`src/rtl/multi_rate_divider.sv`:
```
// multi_rate_divider: per-channel fractional step generator emitting step_count steps at rate multiplicand/dividend.
// Latency: step/busy/done are registers that reflect the decision taken on the previous rising clk edge.
// Backpressure: none; start/abort are sampled every edge. Define MRD_POSITION_EN to build the position counters.

module multi_rate_divider #(
  parameter int CHANNELS   = 4,
  parameter int COUNT_BITS = 32
) (
  input  logic                           clk,
  input  logic                           rst_n,
  input  logic [CHANNELS*COUNT_BITS-1:0] multiplicand,
  input  logic [CHANNELS*COUNT_BITS-1:0] dividend,
  input  logic [CHANNELS*COUNT_BITS-1:0] step_count,
  input  logic [CHANNELS-1:0]            start,
  input  logic [CHANNELS-1:0]            abort,
  input  logic [CHANNELS-1:0]            dir,
  output logic [CHANNELS-1:0]            step,
  output logic [CHANNELS-1:0]            busy,
  output logic [CHANNELS-1:0]            done,
  output logic [CHANNELS*COUNT_BITS-1:0] position
);

  localparam int CB = COUNT_BITS;

  typedef enum logic {
    ST_IDLE = 1'b0,
    ST_RUN  = 1'b1
  } state_t;

  for (genvar i = 0; i < CHANNELS; i++) begin : g_ch
    logic [CB-1:0] mult;
    logic [CB-1:0] div;
    logic [CB-1:0] cnt;
    state_t        state_q, state_d;
    logic [CB:0]   acc_q, acc_d;
    logic [CB-1:0] rem_q, rem_d;
    logic          step_q, step_d;
    logic          done_q, done_d;
    logic [CB:0]   sum;
    logic [CB:0]   div_ext;

    assign mult    = multiplicand[i*CB +: CB];
    assign div     = dividend[i*CB +: CB];
    assign cnt     = step_count[i*CB +: CB];
    // acc stays below the dividend it was built against, so one extra bit holds acc+mult.
    assign div_ext = {1'b0, div};
    assign sum     = acc_q + {1'b0, mult};

    // Next-state: abort beats start, start beats stepping; the final step also ends the run.
    always_comb begin
      state_d = state_q;
      acc_d   = acc_q;
      rem_d   = rem_q;
      step_d  = 1'b0;
      done_d  = 1'b0;
      case (state_q)
        ST_IDLE: begin
          if (!abort[i] && start[i]) begin
            if (cnt != '0) begin
              state_d = ST_RUN;
              acc_d   = '0;
              rem_d   = cnt;
            end else begin
              // Zero-length run completes at once.
              done_d = 1'b1;
            end
          end
        end
        ST_RUN: begin
          if (abort[i]) begin
            state_d = ST_IDLE;
            acc_d   = '0;
            rem_d   = '0;
          end else if (start[i]) begin
            acc_d = '0;
            if (cnt != '0) begin
              rem_d = cnt;
            end else begin
              // Restarting with a zero count behaves like a zero-length run.
              state_d = ST_IDLE;
              rem_d   = '0;
              done_d  = 1'b1;
            end
          end else if (div != '0) begin
            if (mult >= div) begin
              // Rate at or above one: step every edge, no fractional remainder kept.
              step_d = 1'b1;
              acc_d  = '0;
            end else if (sum >= div_ext) begin
              step_d = 1'b1;
              acc_d  = sum - div_ext;
            end else begin
              acc_d = sum;
            end
            if (step_d) begin
              rem_d = rem_q - CB'(1);
              if (rem_q == CB'(1)) begin
                done_d  = 1'b1;
                state_d = ST_IDLE;
              end
            end
          end
          // A zero dividend parks the channel in RUN with acc untouched.
        end
        default: begin
          state_d = ST_IDLE;
        end
      endcase
    end

    // Channel state and registered outputs.
    always_ff @(posedge clk or negedge rst_n) begin
      if (!rst_n) begin
        state_q <= ST_IDLE;
        acc_q   <= '0;
        rem_q   <= '0;
        step_q  <= 1'b0;
        done_q  <= 1'b0;
      end else begin
        state_q <= state_d;
        acc_q   <= acc_d;
        rem_q   <= rem_d;
        step_q  <= step_d;
        done_q  <= done_d;
      end
    end

    assign step[i] = step_q;
    assign done[i] = done_q;
    assign busy[i] = (state_q == ST_RUN);

`ifdef MRD_POSITION_EN
    logic [CB-1:0] pos_q;

    // Position follows each emitted step, wrapping in two's complement.
    always_ff @(posedge clk or negedge rst_n) begin
      if (!rst_n) begin
        pos_q <= '0;
      end else if (step_d) begin
        pos_q <= pos_q + (dir[i] ? CB'(1) : {CB{1'b1}});
      end
    end

    assign position[i*CB +: CB] = pos_q;
`endif
  end

`ifndef MRD_POSITION_EN
  // Position tracking is not built; direction has no effect.
  logic unused_dir;
  assign unused_dir = ^dir;
  assign position   = '0;
`endif

endmodule

```
`config.mk`:
```
export PLATFORM = asap7
export DESIGN_NAME = multi_rate_divider
export DESIGN_NICKNAME = d
export VERILOG_FILES = /design/src/rtl/multi_rate_divider.sv
export SDC_FILE = /design/constraint.sdc
export NUM_CORES = 1
export LEC_CHECK = 0
export ABC_CLOCK_PERIOD_IN_PS = 2760
export BUFFER_PORTS_ARGS = -buffer_cell BUFx2_ASAP7_75t_R
export CAP_MARGIN = 20
export CORE_UTILIZATION = 50
export CORNER = WC
export DETAILED_ROUTE_END_ITERATION = 10
export PLACE_DENSITY = 0.78
export SLEW_MARGIN = 25
export SYNTH_ARGS = -nofsm -noshare
export SYNTH_HDL_FRONTEND = slang
export SYNTH_SLANG_ARGS = --single-unit
```
`constraint.sdc`:
```
# times in ps, capacitances in fF
create_clock -name clk -period 2760 [get_ports clk]
set_input_delay 414 -clock clk [delete_from_list [all_inputs] [get_ports clk]]
set_output_delay 414 -clock clk [all_outputs]
set_load 5 [all_outputs]
```
==> impl_metrics.csv, run 1 <==
group,metric,value,unit
synth,synth_area_leaders,"DFFASRHQNx1 (16%), XNOR2x2 (12%), AND2x2 (5.4%)",
worst_setup_path,crit_path_start_kind,"input port",
route,viasPerCell,8.833,
synth,ys_types,50,
sta,clock_skew,15.34,ps
synth,synthArstFlopShare,1.000,
job,drv_cap,0,
global_routing,grt_usage,0.1371,
clock_tree,path_clk_slew,22,ps
place,numPortBuffers,405,
synth,ys_seq_area_frac,0.1582,
worst_setup_path,cp_max_fo,27,
die,fp.dieH,38.11,µm
synth,synth_top_cell_by_area,"DFFASRHQNx1",
place,dp_hpwl,13840,µm
synth,yosysWarnings,1,
cells_and_area,drive_gt1_frac,0.3960,
worst_setup_path,cpMostUsedCell,"FAx1",
clock_tree,cts_tree,"done",
cells_and_area,nNetsFinal,6325,
global_routing,grt-busiest-layer,"M2",
global_routing,grt_use_m2,0.3159,
synth,syn_inst,5479,
worst_setup_path,max_stage_delay,157,ps
power_and_ir_drop,powerDensity,750.6,nW/µm²
sta,period_needed,1679,ps
clock_tree,cts_setup_buffers,0,
die,core_area,1295,µm²
global_routing,grt_max_degree,59,
global_routing,grt_pass1_wl,25970,µm
global_routing,overflow,0,
sta,slew_headroom,0.2647,
route,via_count,55293,
clock_tree,cts_resized,0,
global_routing,grt_use_m3,0.2801,
worst_setup_path,crit_required,2881,ps
hold_path,holdCritPathClass,"flop to flop",
route,drt_first_iter_violations,1452,
sta,setup_violations,0,
cells_and_area,area.growth.synth_to_final,5.692,%
clock_tree,cts_sinks,272,
clock_tree,cts_root_buf,"BUFx8",
synth,post_synth_fa_ha_maj_area_fraction,0.03802,
place,gp_congestion,0.6320,
sta,hold_viol,0,
worst_setup_path,critPathTopFamily,"compound AO/OA/AOI/OAI gates",
global_routing,use_m4,0.03415,
place,dp.cells,6210,
clock_tree,cts_max_level,1,
synth,synthXorXnorAreaFrac,0.1455,
sta,fmax,595.6,MHz
worst_setup_path,crit_type,"input port to flop",
power_and_ir_drop,p_leak,7026,nW
sta,fin_crit_sh,0.6083,
worst_setup_path,cp_slowest_cell,"FAx1",
die,die_w,38.11,µm
route,wl_per_cell,2.792,µm
die,start_util,0.5032,
sta,tightest_slew,235.3,ps
route,firstDrtPassIters,4,
die,io-pin-count,538,
cells_and_area,layoutNonFillerInstCount,6260,
route,ant_nets,0,
synth,synth-simple-area-share,0.2514,
cells_and_area,final_cell_mix,"INVx1 (537), XNOR2x2 (484), BUFx2 (428)",
synth,netlist_area,651.9,µm²
synth,synth_ff_type,"DFFASRHQNx1",
route,drc_errors,0,
worst_setup_path,critPathCaptureType,"flop",
sta,maxSlewViolCount,0,
die,num_rows,133,
synth,synth-seq-cells,272,
worst_setup_path,arrival,1800,ps
clock_tree,postCtsHoldBufs,0,
global_routing,grt_pass1_vias,48639,
cells_and_area,antenna_cells,0,
synth,synth_top_area_share,0.1582,
synth,synth_comb_area_leader,"compound AO/OA/AOI/OAI gates",
clock_tree,clkLatencyLatePin,141,ps
sta,fin_tns_setup,0,ps
route,wirelength,17480,µm
clock_tree,numCtsBuffers,22,
worst_setup_path,worst-path-buf-inv,6,
cells_and_area,fillCellCount,6764,
synth,synth-compound-area-share,0.3213,
clock_tree,clk_path_buf_depth,3,
power_and_ir_drop,ir_worst_vdd,0.0003829,V
synth,syn_area_per_cell,0.1190,µm²
worst_setup_path,crit_chain,"BUFx2, AND2x2, FAx1, FAx1, INVx1, FAx1, INVx1, OR5x1, OA211x2, AOI22x1, AO31x2, AO32x1, AO21x1, AO21x1, AOI22x1, OA211x2, OAI22x1, AO21x2, BUFx2, OA21x2, BUFx10, BUFx6f, OAI21x1, AO22x1",
sta,holdWs,92.85,ps
die,die_area,1452,µm²
status,outcome,"finished, final reports clean",
sta,rsz0062_at_grt,"false",
cells_and_area,final_common_cell,"INVx1",
## sequential cells by signal, summed over array words and instances (netlist names)
signal	count
g_ch.rem_q	128
g_ch.acc_q	132
g_ch.state_q	4
g_ch.done_q	4
g_ch.step_q	4
## logic make-up (layout without fill, tap and decap cells)
logic type	Yosys count	count (layout)
compound gates	1705	1705
other cells	2	400
xor+xnor	590	590
buf+inv	970	1020
simple gates	1760	1760
fa+ha+maj	180	180
flops	272	272
## final timing paths
path,from,endpoint,cells after the start,slack (ps)
setup / recovery,multiplicand[0],g_ch[0].rem_q[19],24,1081
hold / removal,g_ch[1].acc_q[18],g_ch[1].acc_q[18],1,93
setup reg to reg,g_ch[0].acc_q[0],g_ch[0].rem_q[19],24,1234
hold reg to reg,g_ch[1].acc_q[18],g_ch[1].acc_q[18],1,93
max in group asynchronous,rst_n,g_ch[0].acc_q[19],4,2129
min in group asynchronous,rst_n,g_ch[1].acc_q[0],1,285
## cells in the mapped netlist, types with 127 or more instances
cell type      n
OA21x2       278
NOR2x1       165
AO32x1       148
AO221x1      144
AND3x1       251
MAJx2        164
NAND2x1      294
AO21x1       376
AND2x2       405
BUFx2        408
OR2x2        144
AO22x1       129
AND4x1       127
DFFASRHQNx1  272
INVx1        537
OR3x1        130
XNOR2x2      484
OA211x2      156
## where the power goes
part	total (mW)	internal [mW]	switching [mW]
registers	0.0972	0.0816	0.0150
clock network	0.0893	0.0485	0.0406
logic	0.331	0.163	0.161
## metal layers
layer | up-vias | wire length (µm)
M6 | 0 | 6
M5 | 8 | 849
M2 | 30066 | 5709
M4 | 510 | 2506
M7 | - | 0
M1 | 20124 | -
M3 | 4585 | 8409
## per-stage QoR
step	util	power, mW	setup slack (ps)	area (µm²)
after floorplan	-	0.3861	1186	669.3
after global placement	0.5239	0.4207	961.7	678.6
after detailed placement	0.5239	0.4239	956.0	678.6
final	0.5319	0.5171	1081	689.0
after global routing	0.5319	0.5345	1059	689.0
after CTS	0.5308	0.5145	1099	687.5
## layout make-up
type	instances	area, µm²	share of cell area
clock buffer	30	7.888	0.01145
clock inverter	10	0.9914	0.001439
inverter	538	23.55	0.03418
multi-input combinational	4235	493.0	0.7155
sequential	272	103.1	0.1497
tap	333	9.710	0.01409
tie	400	17.50	0.02539
timing repair buffer	442	33.26	0.04827
Power figures use the tool's default switching activity.
==> run 2, diff against run 1 <==
Settings changed: ABC_CLOCK_PERIOD_IN_PS 2760 to 1660.
Clock period 2760 ps to 1660 ps, I/O delays scaled along.
==> run 2 against run 1 <==
  * Clock power up 59%
  * Global-route usage is 0.074 points higher
  * Sequential share of layout area is essentially flat
  * Largest power group unchanged
  * Critical endpoint is now g_ch[0].rem_q[24]
  * Clock skew decreased by 0.42 ps
  * Cell area hardly changed
  * Final cell count barely moved
==> impl_metrics.csv, run 2 (synthesis results as in run 1) <==
group,metric,value,unit
worst_setup_path,crit_path_start_kind,"flop",
cells_and_area,final_cell_mix,"INVx1 (537), XNOR2x2 (484), BUFx2 (425)",
clock_tree,path_clk_slew,22,ps
worst_setup_path,cp_slowest_cell,"FAx1",
sta,fin_crit_sh,0.8538,
worst_setup_path,critPathCaptureType,"flop",
route,wl_m4,2396,µm
power_and_ir_drop,ir_worst_vdd,0.0007675,V
clock_tree,postCtsHoldBufs,0,
cells_and_area,final_core_util,0.5321,
sta,rsz0062_at_grt,"false",
worst_setup_path,r2r_setup_slack,243,ps
worst_setup_path,max_stage_delay,156,ps
cells_and_area,regMostFlops,"g_ch.acc_q",
route,via_count,55456,
clock_tree,cts_resized,0,
sta,holdWs,91.99,ps
worst_setup_path,crit_required,1783,ps
clock_tree,cts_tree,"done",
worst_setup_path,r2r-end,"g_ch[0].rem_q[24]",
cells_and_area,layoutNonFillerInstCount,6262,
place,gp_congestion,0.6257,
sta,clock_skew,14.92,ps
power_and_ir_drop,comb_power_share,0.643,
power_and_ir_drop,p_int,482.0,µW
sta,tightest_slew,235.9,ps
power_and_ir_drop,power_frac_seq,0.190,
place,dp_hpwl,13930,µm
power_and_ir_drop,powerDensity,1233,nW/µm²
worst_setup_path,rr_startpoint,"g_ch[0].acc_q[0]",
cells_and_area,fillCellCount,6778,
die,die_area,1452,µm²
cells_and_area,antenna_cells,0,
sta,period_needed,1417,ps
global_routing,grt_max_degree,73,
place,placed_cell_area,679.7,µm²
clock_tree,cts_root_buf,"BUFx8",
worst_setup_path,arrival,1540,ps
clock_tree,cts_setup_buffers,0,
place,dp.cells,6216,
route,m2_length,5800,µm
route,firstDrtPassIters,4,
clock_tree,clk_path_buf_depth,3,
sta,hold_viol,0,
power_and_ir_drop,p_leak,7024,nW
power_and_ir_drop,switchingPower,361.2,µW
route,drt_first_iter_violations,1432,
worst_setup_path,crit_chain,"INVx1, AND2x2, FAx1, FAx1, INVx1, FAx1, INVx1, OR5x1, OA211x2, AOI22x1, AO31x2, AO32x1, AO21x1, AO21x1, AOI22x1, OA211x2, OAI22x1, AO21x2, OA21x2, OAI21x1, AO22x1",
route,ant_nets,0,
job,drv_cap,0,
sta,setup_violations,0,
die,io-pin-count,538,
cells_and_area,area.growth.synth_to_final,5.746,%
sta,fin_tns_setup,0,ps
die,die_w,38.11,µm
clock_tree,numCtsBuffers,21,
power_and_ir_drop,pwr-share-clk,0.167,
power_and_ir_drop,power,850.2,µW
cells_and_area,final_common_cell,"INVx1",
place,numPortBuffers,405,
global_routing,grt_pass1_wl,26130,µm
route,wirelength,17510,µm
clock_tree,cts_sinks,272,
route,viasPerCell,8.856,
worst_setup_path,crit_type,"flop to flop",
cells_and_area,nNetsFinal,6329,
route,drc_errors,0,
cells_and_area,reg_top3,"g_ch.acc_q x132, g_ch.rem_q x128",
hold_path,holdCritPathClass,"flop to flop",
place,pre_cts_ws,135.7,ps
clock_tree,clkLatencyLatePin,140,ps
cells_and_area,largest_register_ff_count,132,
hold_path,whs_path_depth,1,
die,fp.dieH,38.11,µm
sta,slew_headroom,0.2628,
die,start_util,0.5032,
global_routing,overflow,0,
die,num_rows,133,
route,wl_m3,8487,µm
status,outcome,"finished, final reports clean",
cells_and_area,fin_area,689.3,µm²
hold_path,hold_start,"g_ch[0].rem_q[18]",
worst_setup_path,cp_max_fo,36,
power_and_ir_drop,swShare,0.4249,
clock_tree,cts_max_level,1,
die,core_area,1295,µm²
hold_path,whs_endpoint,"g_ch[0].rem_q[18]",
cells_and_area,drive_gt1_frac,0.3962,
worst_setup_path,ff2ff_path_depth,21,
global_routing,grt_usage,0.1378,
route,wl_per_cell,2.796,µm
sta,fin_ws,242.7,ps
global_routing,grt_pass1_vias,49118,
sta,fmax,705.6,MHz
sta,maxSlewViolCount,0,
[run 2: changes by cell type in the layout (fill, tap and decap cells not counted), sizes merged]
cell / delta
CKINVDC: +2
INV: -1
BUF: +1
[run 2: critical path, delay by kind of cell, from the launching register on]
| kind | cells | cell delay (ps) |
|---|---|---|
| AOI/OAI and AO/OA | 13 | 758 |
| adders and majority gates | 3 | 287 |
| buffers and inverters | 3 | 123 |
| DFF | 1 | 108 |
| and+or+nand+nor | 2 | 105 |
[run 2: layout make-up]
cell class,instances,area (µm²),area share
clock buffer,26,7.130,0.01034
clock inverter,11,1.531,0.002221
tie,400,17.50,0.02538
sequential,272,103.1,0.1496
multi-input combinational,4235,493.0,0.7152
tap,333,9.710,0.01409
inverter,538,23.55,0.03416
timing repair buffer,447,33.83,0.04907
[run 2: worst max-delay path by stage]
stage               slack [ps]  cells past startpoint              from                end
floorplan                  251                     24   multiplicand[0]  g_ch[0].acc_q[24]
global placement           141                     21   multiplicand[0]  g_ch[0].rem_q[31]
detailed placement         136                     21   multiplicand[0]  g_ch[0].rem_q[31]
CTS                        261                     21  g_ch[0].acc_q[0]  g_ch[0].rem_q[31]
global route               220                     21  g_ch[0].acc_q[0]  g_ch[0].rem_q[31]
finish                     243                     21  g_ch[0].acc_q[0]  g_ch[0].rem_q[24]
[run 2: per-layer routing]
layer | GRT usage | share of wire | vias up
M4 | 0.03239 | 0.14 | 513
M5 | 0.03652 | 0.047 | 4
M2 | 0.3162 | 0.33 | 30483
M3 | 0.2853 | 0.48 | 4323
M6 | 0 | 0.00029 | 0
M7 | 0 | 0 | -
M1 | - | - | 20133
[run 2: power groups by stage]
| stage | combinational, mW | sequential (mW) | clock (mW) |
|---|---|---|---|
| after floorplan | 0.479 | 0.158 | 0 |
| after global placement | 0.533 | 0.163 | 0 |
| after detailed placement | 0.538 | 0.163 | 0 |
| after CTS | 0.540 | 0.161 | 0.144 |
| after global routing | 0.566 | 0.163 | 0.149 |
| final | 0.547 | 0.161 | 0.142 |
==> run 3, diff against run 2 <==
==> constraint.sdc (replaced) <==
# times in ps, capacitances in fF
create_clock -name clk -period 1660 [get_ports clk]
set_input_delay 332 -clock clk [delete_from_list [all_inputs] [get_ports clk]]
set_output_delay 332 -clock clk [all_outputs]
set_load 5 [all_outputs]
==> run 3 against run 2 <==
  * Worst setup slack got worse by 35 ps
  * Combinational power hardly changed
  * Register-to-register slack better by 35 ps
  * Cell area hardly changed
  * Clock power is 5% higher
  * Flip-flop and latch count stayed put
  * Sequential power about the same
  * Die area unchanged
  * Worst hold slack worse by 3.1 ps
  * Critical path depth rose by 3
  * Routed wire length up 0.32%
  * Power up 0.81%
==> impl_metrics.csv, run 3 (synthesis results as in run 1) <==
group,metric,value,unit
cells_and_area,antenna_cells,0,
cells_and_area,reg_top3,"g_ch.acc_q x132, g_ch.rem_q x128",
clock_tree,postCtsHoldBufs,0,
sta,fin_tns_setup,0,ps
sta,tightest_slew,243.7,ps
global_routing,grt_usage,0.1380,
clock_tree,path_clk_slew,25,ps
sta,rsz0062_at_grt,"false",
power_and_ir_drop,p_leak,7040,nW
route,firstDrtPassIters,4,
clock_tree,cts_sinks,272,
cells_and_area,final_cell_mix,"INVx1 (537), XNOR2x2 (484), BUFx2 (424)",
die,fp.dieH,38.11,µm
die,num_rows,133,
hold_path,holdCritPathClass,"flop to flop",
route,wl_per_cell,2.805,µm
job,drv_cap,0,
route,ant_nets,0,
worst_setup_path,crit_required,1785,ps
cells_and_area,multi_input_area,493.0,µm²
sta,hold_viol,0,
die,die_w,38.11,µm
place,dp_hpwl,13890,µm
clock_tree,cts_max_level,1,
cells_and_area,fillCellCount,6832,
sta,fmax,688.8,MHz
clock_tree,cts_tree,"done",
worst_setup_path,crit_type,"input port to flop",
clock_tree,clk_path_buf_depth,3,
route,drc_errors,0,
worst_setup_path,arrival,1577,ps
clock_tree,numCtsBuffers,22,
worst_setup_path,cp_max_fo,5,
place,gp_congestion,0.6255,
route,drt_first_iter_violations,1571,
status,outcome,"finished, final reports clean",
cells_and_area,drive_gt1_frac,0.3964,
cells_and_area,regMostFlops,"g_ch.acc_q",
clock_tree,cts_resized,0,
sta,clock_skew,16.76,ps
sta,slew_headroom,0.2386,
cells_and_area,largest_register_ff_count,132,
worst_setup_path,critPathCaptureType,"flop",
cells_and_area,final-seq-area,103.1,µm²
cells_and_area,area.growth.synth_to_final,5.798,%
worst_setup_path,crit_path_start_kind,"input port",
clock_tree,clkLatencyLatePin,144,ps
cells_and_area,final_common_cell,"INVx1",
cells_and_area,nNetsFinal,6328,
sta,period_needed,1452,ps
die,die_area,1452,µm²
global_routing,overflow,0,
power_and_ir_drop,power,857.1,µW
die,io-pin-count,538,
route,wirelength,17560,µm
global_routing,grt_pass1_wl,26120,µm
place,numPortBuffers,405,
route,via_count,55495,
route,viasPerCell,8.862,
sta,setup_violations,0,
power_and_ir_drop,ir_worst_vdd,0.0006283,V
die,start_util,0.5032,
global_routing,grt_pass1_vias,48550,
clock_tree,cts_root_buf,"BUFx8",
global_routing,grt_max_degree,70,
die,core_area,1295,µm²
power_and_ir_drop,powerDensity,1243,nW/µm²
clock_tree,cts_setup_buffers,0,
sta,maxSlewViolCount,0,
sta,fin_crit_sh,0.8746,
==> run 3: changes by cell type in the layout (fill, tap and decap cells not counted), moves of 2 or more <==
cell / previous run / this run
BUFx16f: 18 / 22
BUFx3: 7 / 9
BUFx4f: 6 / 1
BUFx5: 3 / 5
CKINVDCx5p33: 2 / 0
==> run 3: worst paths after layout <==
| kind | start | end | slack (ps) | cells past startpoint |
|---|---|---|---|---|
| max in group asynchronous | rst_n | g_ch[0].acc_q[26] | 1075 | 5 |
| worst min register to register | g_ch[0].rem_q[18] | g_ch[0].rem_q[18] | 89 | 1 |
| worst max-delay path | multiplicand[0] | g_ch[0].acc_q[24] | 208 | 24 |
| worst max register to register | g_ch[0].acc_q[0] | g_ch[0].acc_q[24] | 278 | 24 |
| worst min-delay path | g_ch[0].rem_q[18] | g_ch[0].rem_q[18] | 89 | 1 |
| min in group asynchronous | rst_n | g_ch[1].acc_q[0] | 206 | 1 |
==> run 3: layout make-up <==
| class | count | area share |
|---|---|---|
| Inverter | 538 | 0.03414 |
| Tie cell | 400 | 0.02537 |
| Multi-Input combinational cell | 4235 | 0.7148 |
| Clock inverter | 11 | 0.001691 |
| Clock buffer | 28 | 0.01108 |
| Timing Repair Buffer | 445 | 0.04930 |
| Tap cell | 333 | 0.01408 |
| Sequential cell | 272 | 0.1495 |
==> run 3: routing by layer <==
metal  up-vias  routed length, µm  global-route usage  part of all wire
M4         529               2523             0.03421              0.14
M2       30347               5788              0.3199              0.33
M5           4                830             0.03817             0.047
M1       20132                  -                   -                 -
M6           2                  3          0.00004266           0.00017
M3        4481               8413              0.2803              0.48
M7           -                  3           0.0002679           0.00017
==> run 3: metrics by stage <==
step                      hold slack [ps]  setup WS, ps  instances  area, µm²  utilization
after global placement              87.16         83.52       6213      679.0       0.5242
after global routing                92.78         179.4       6262      689.6       0.5324
after CTS                           88.30         219.2       6254      688.3       0.5314
after floorplan                     84.04         167.5       5877      669.3            -
after detailed placement            88.44         72.68       6215      679.5       0.5246
final                               88.90         208.1       6262      689.6       0.5324
==> run 3: worst max-delay path: stages <==
cell     delay [ps]
BUFx2            33
AND2x2           36
FAx1            155
FAx1             70
INVx1            34
FAx1             66
INVx1            42
FAx1             53
INVx1            41
OA211x2          64
OA21x2           28
OA33x2           58
OA33x2           65
MAJx2            47
MAJx2            46
OA21x2           43
OA211x2          58
OA21x2           48
OA21x2           44
OA21x2           40
XNOR2x2          43
AND2x2           29
XNOR2x2          52
AO32x1           47
==> run 3: power by group <==
group	internal (mW)	switching, mW
sequential	0.136	0.0250
clock	0.0792	0.0693
combinational	0.272	0.269
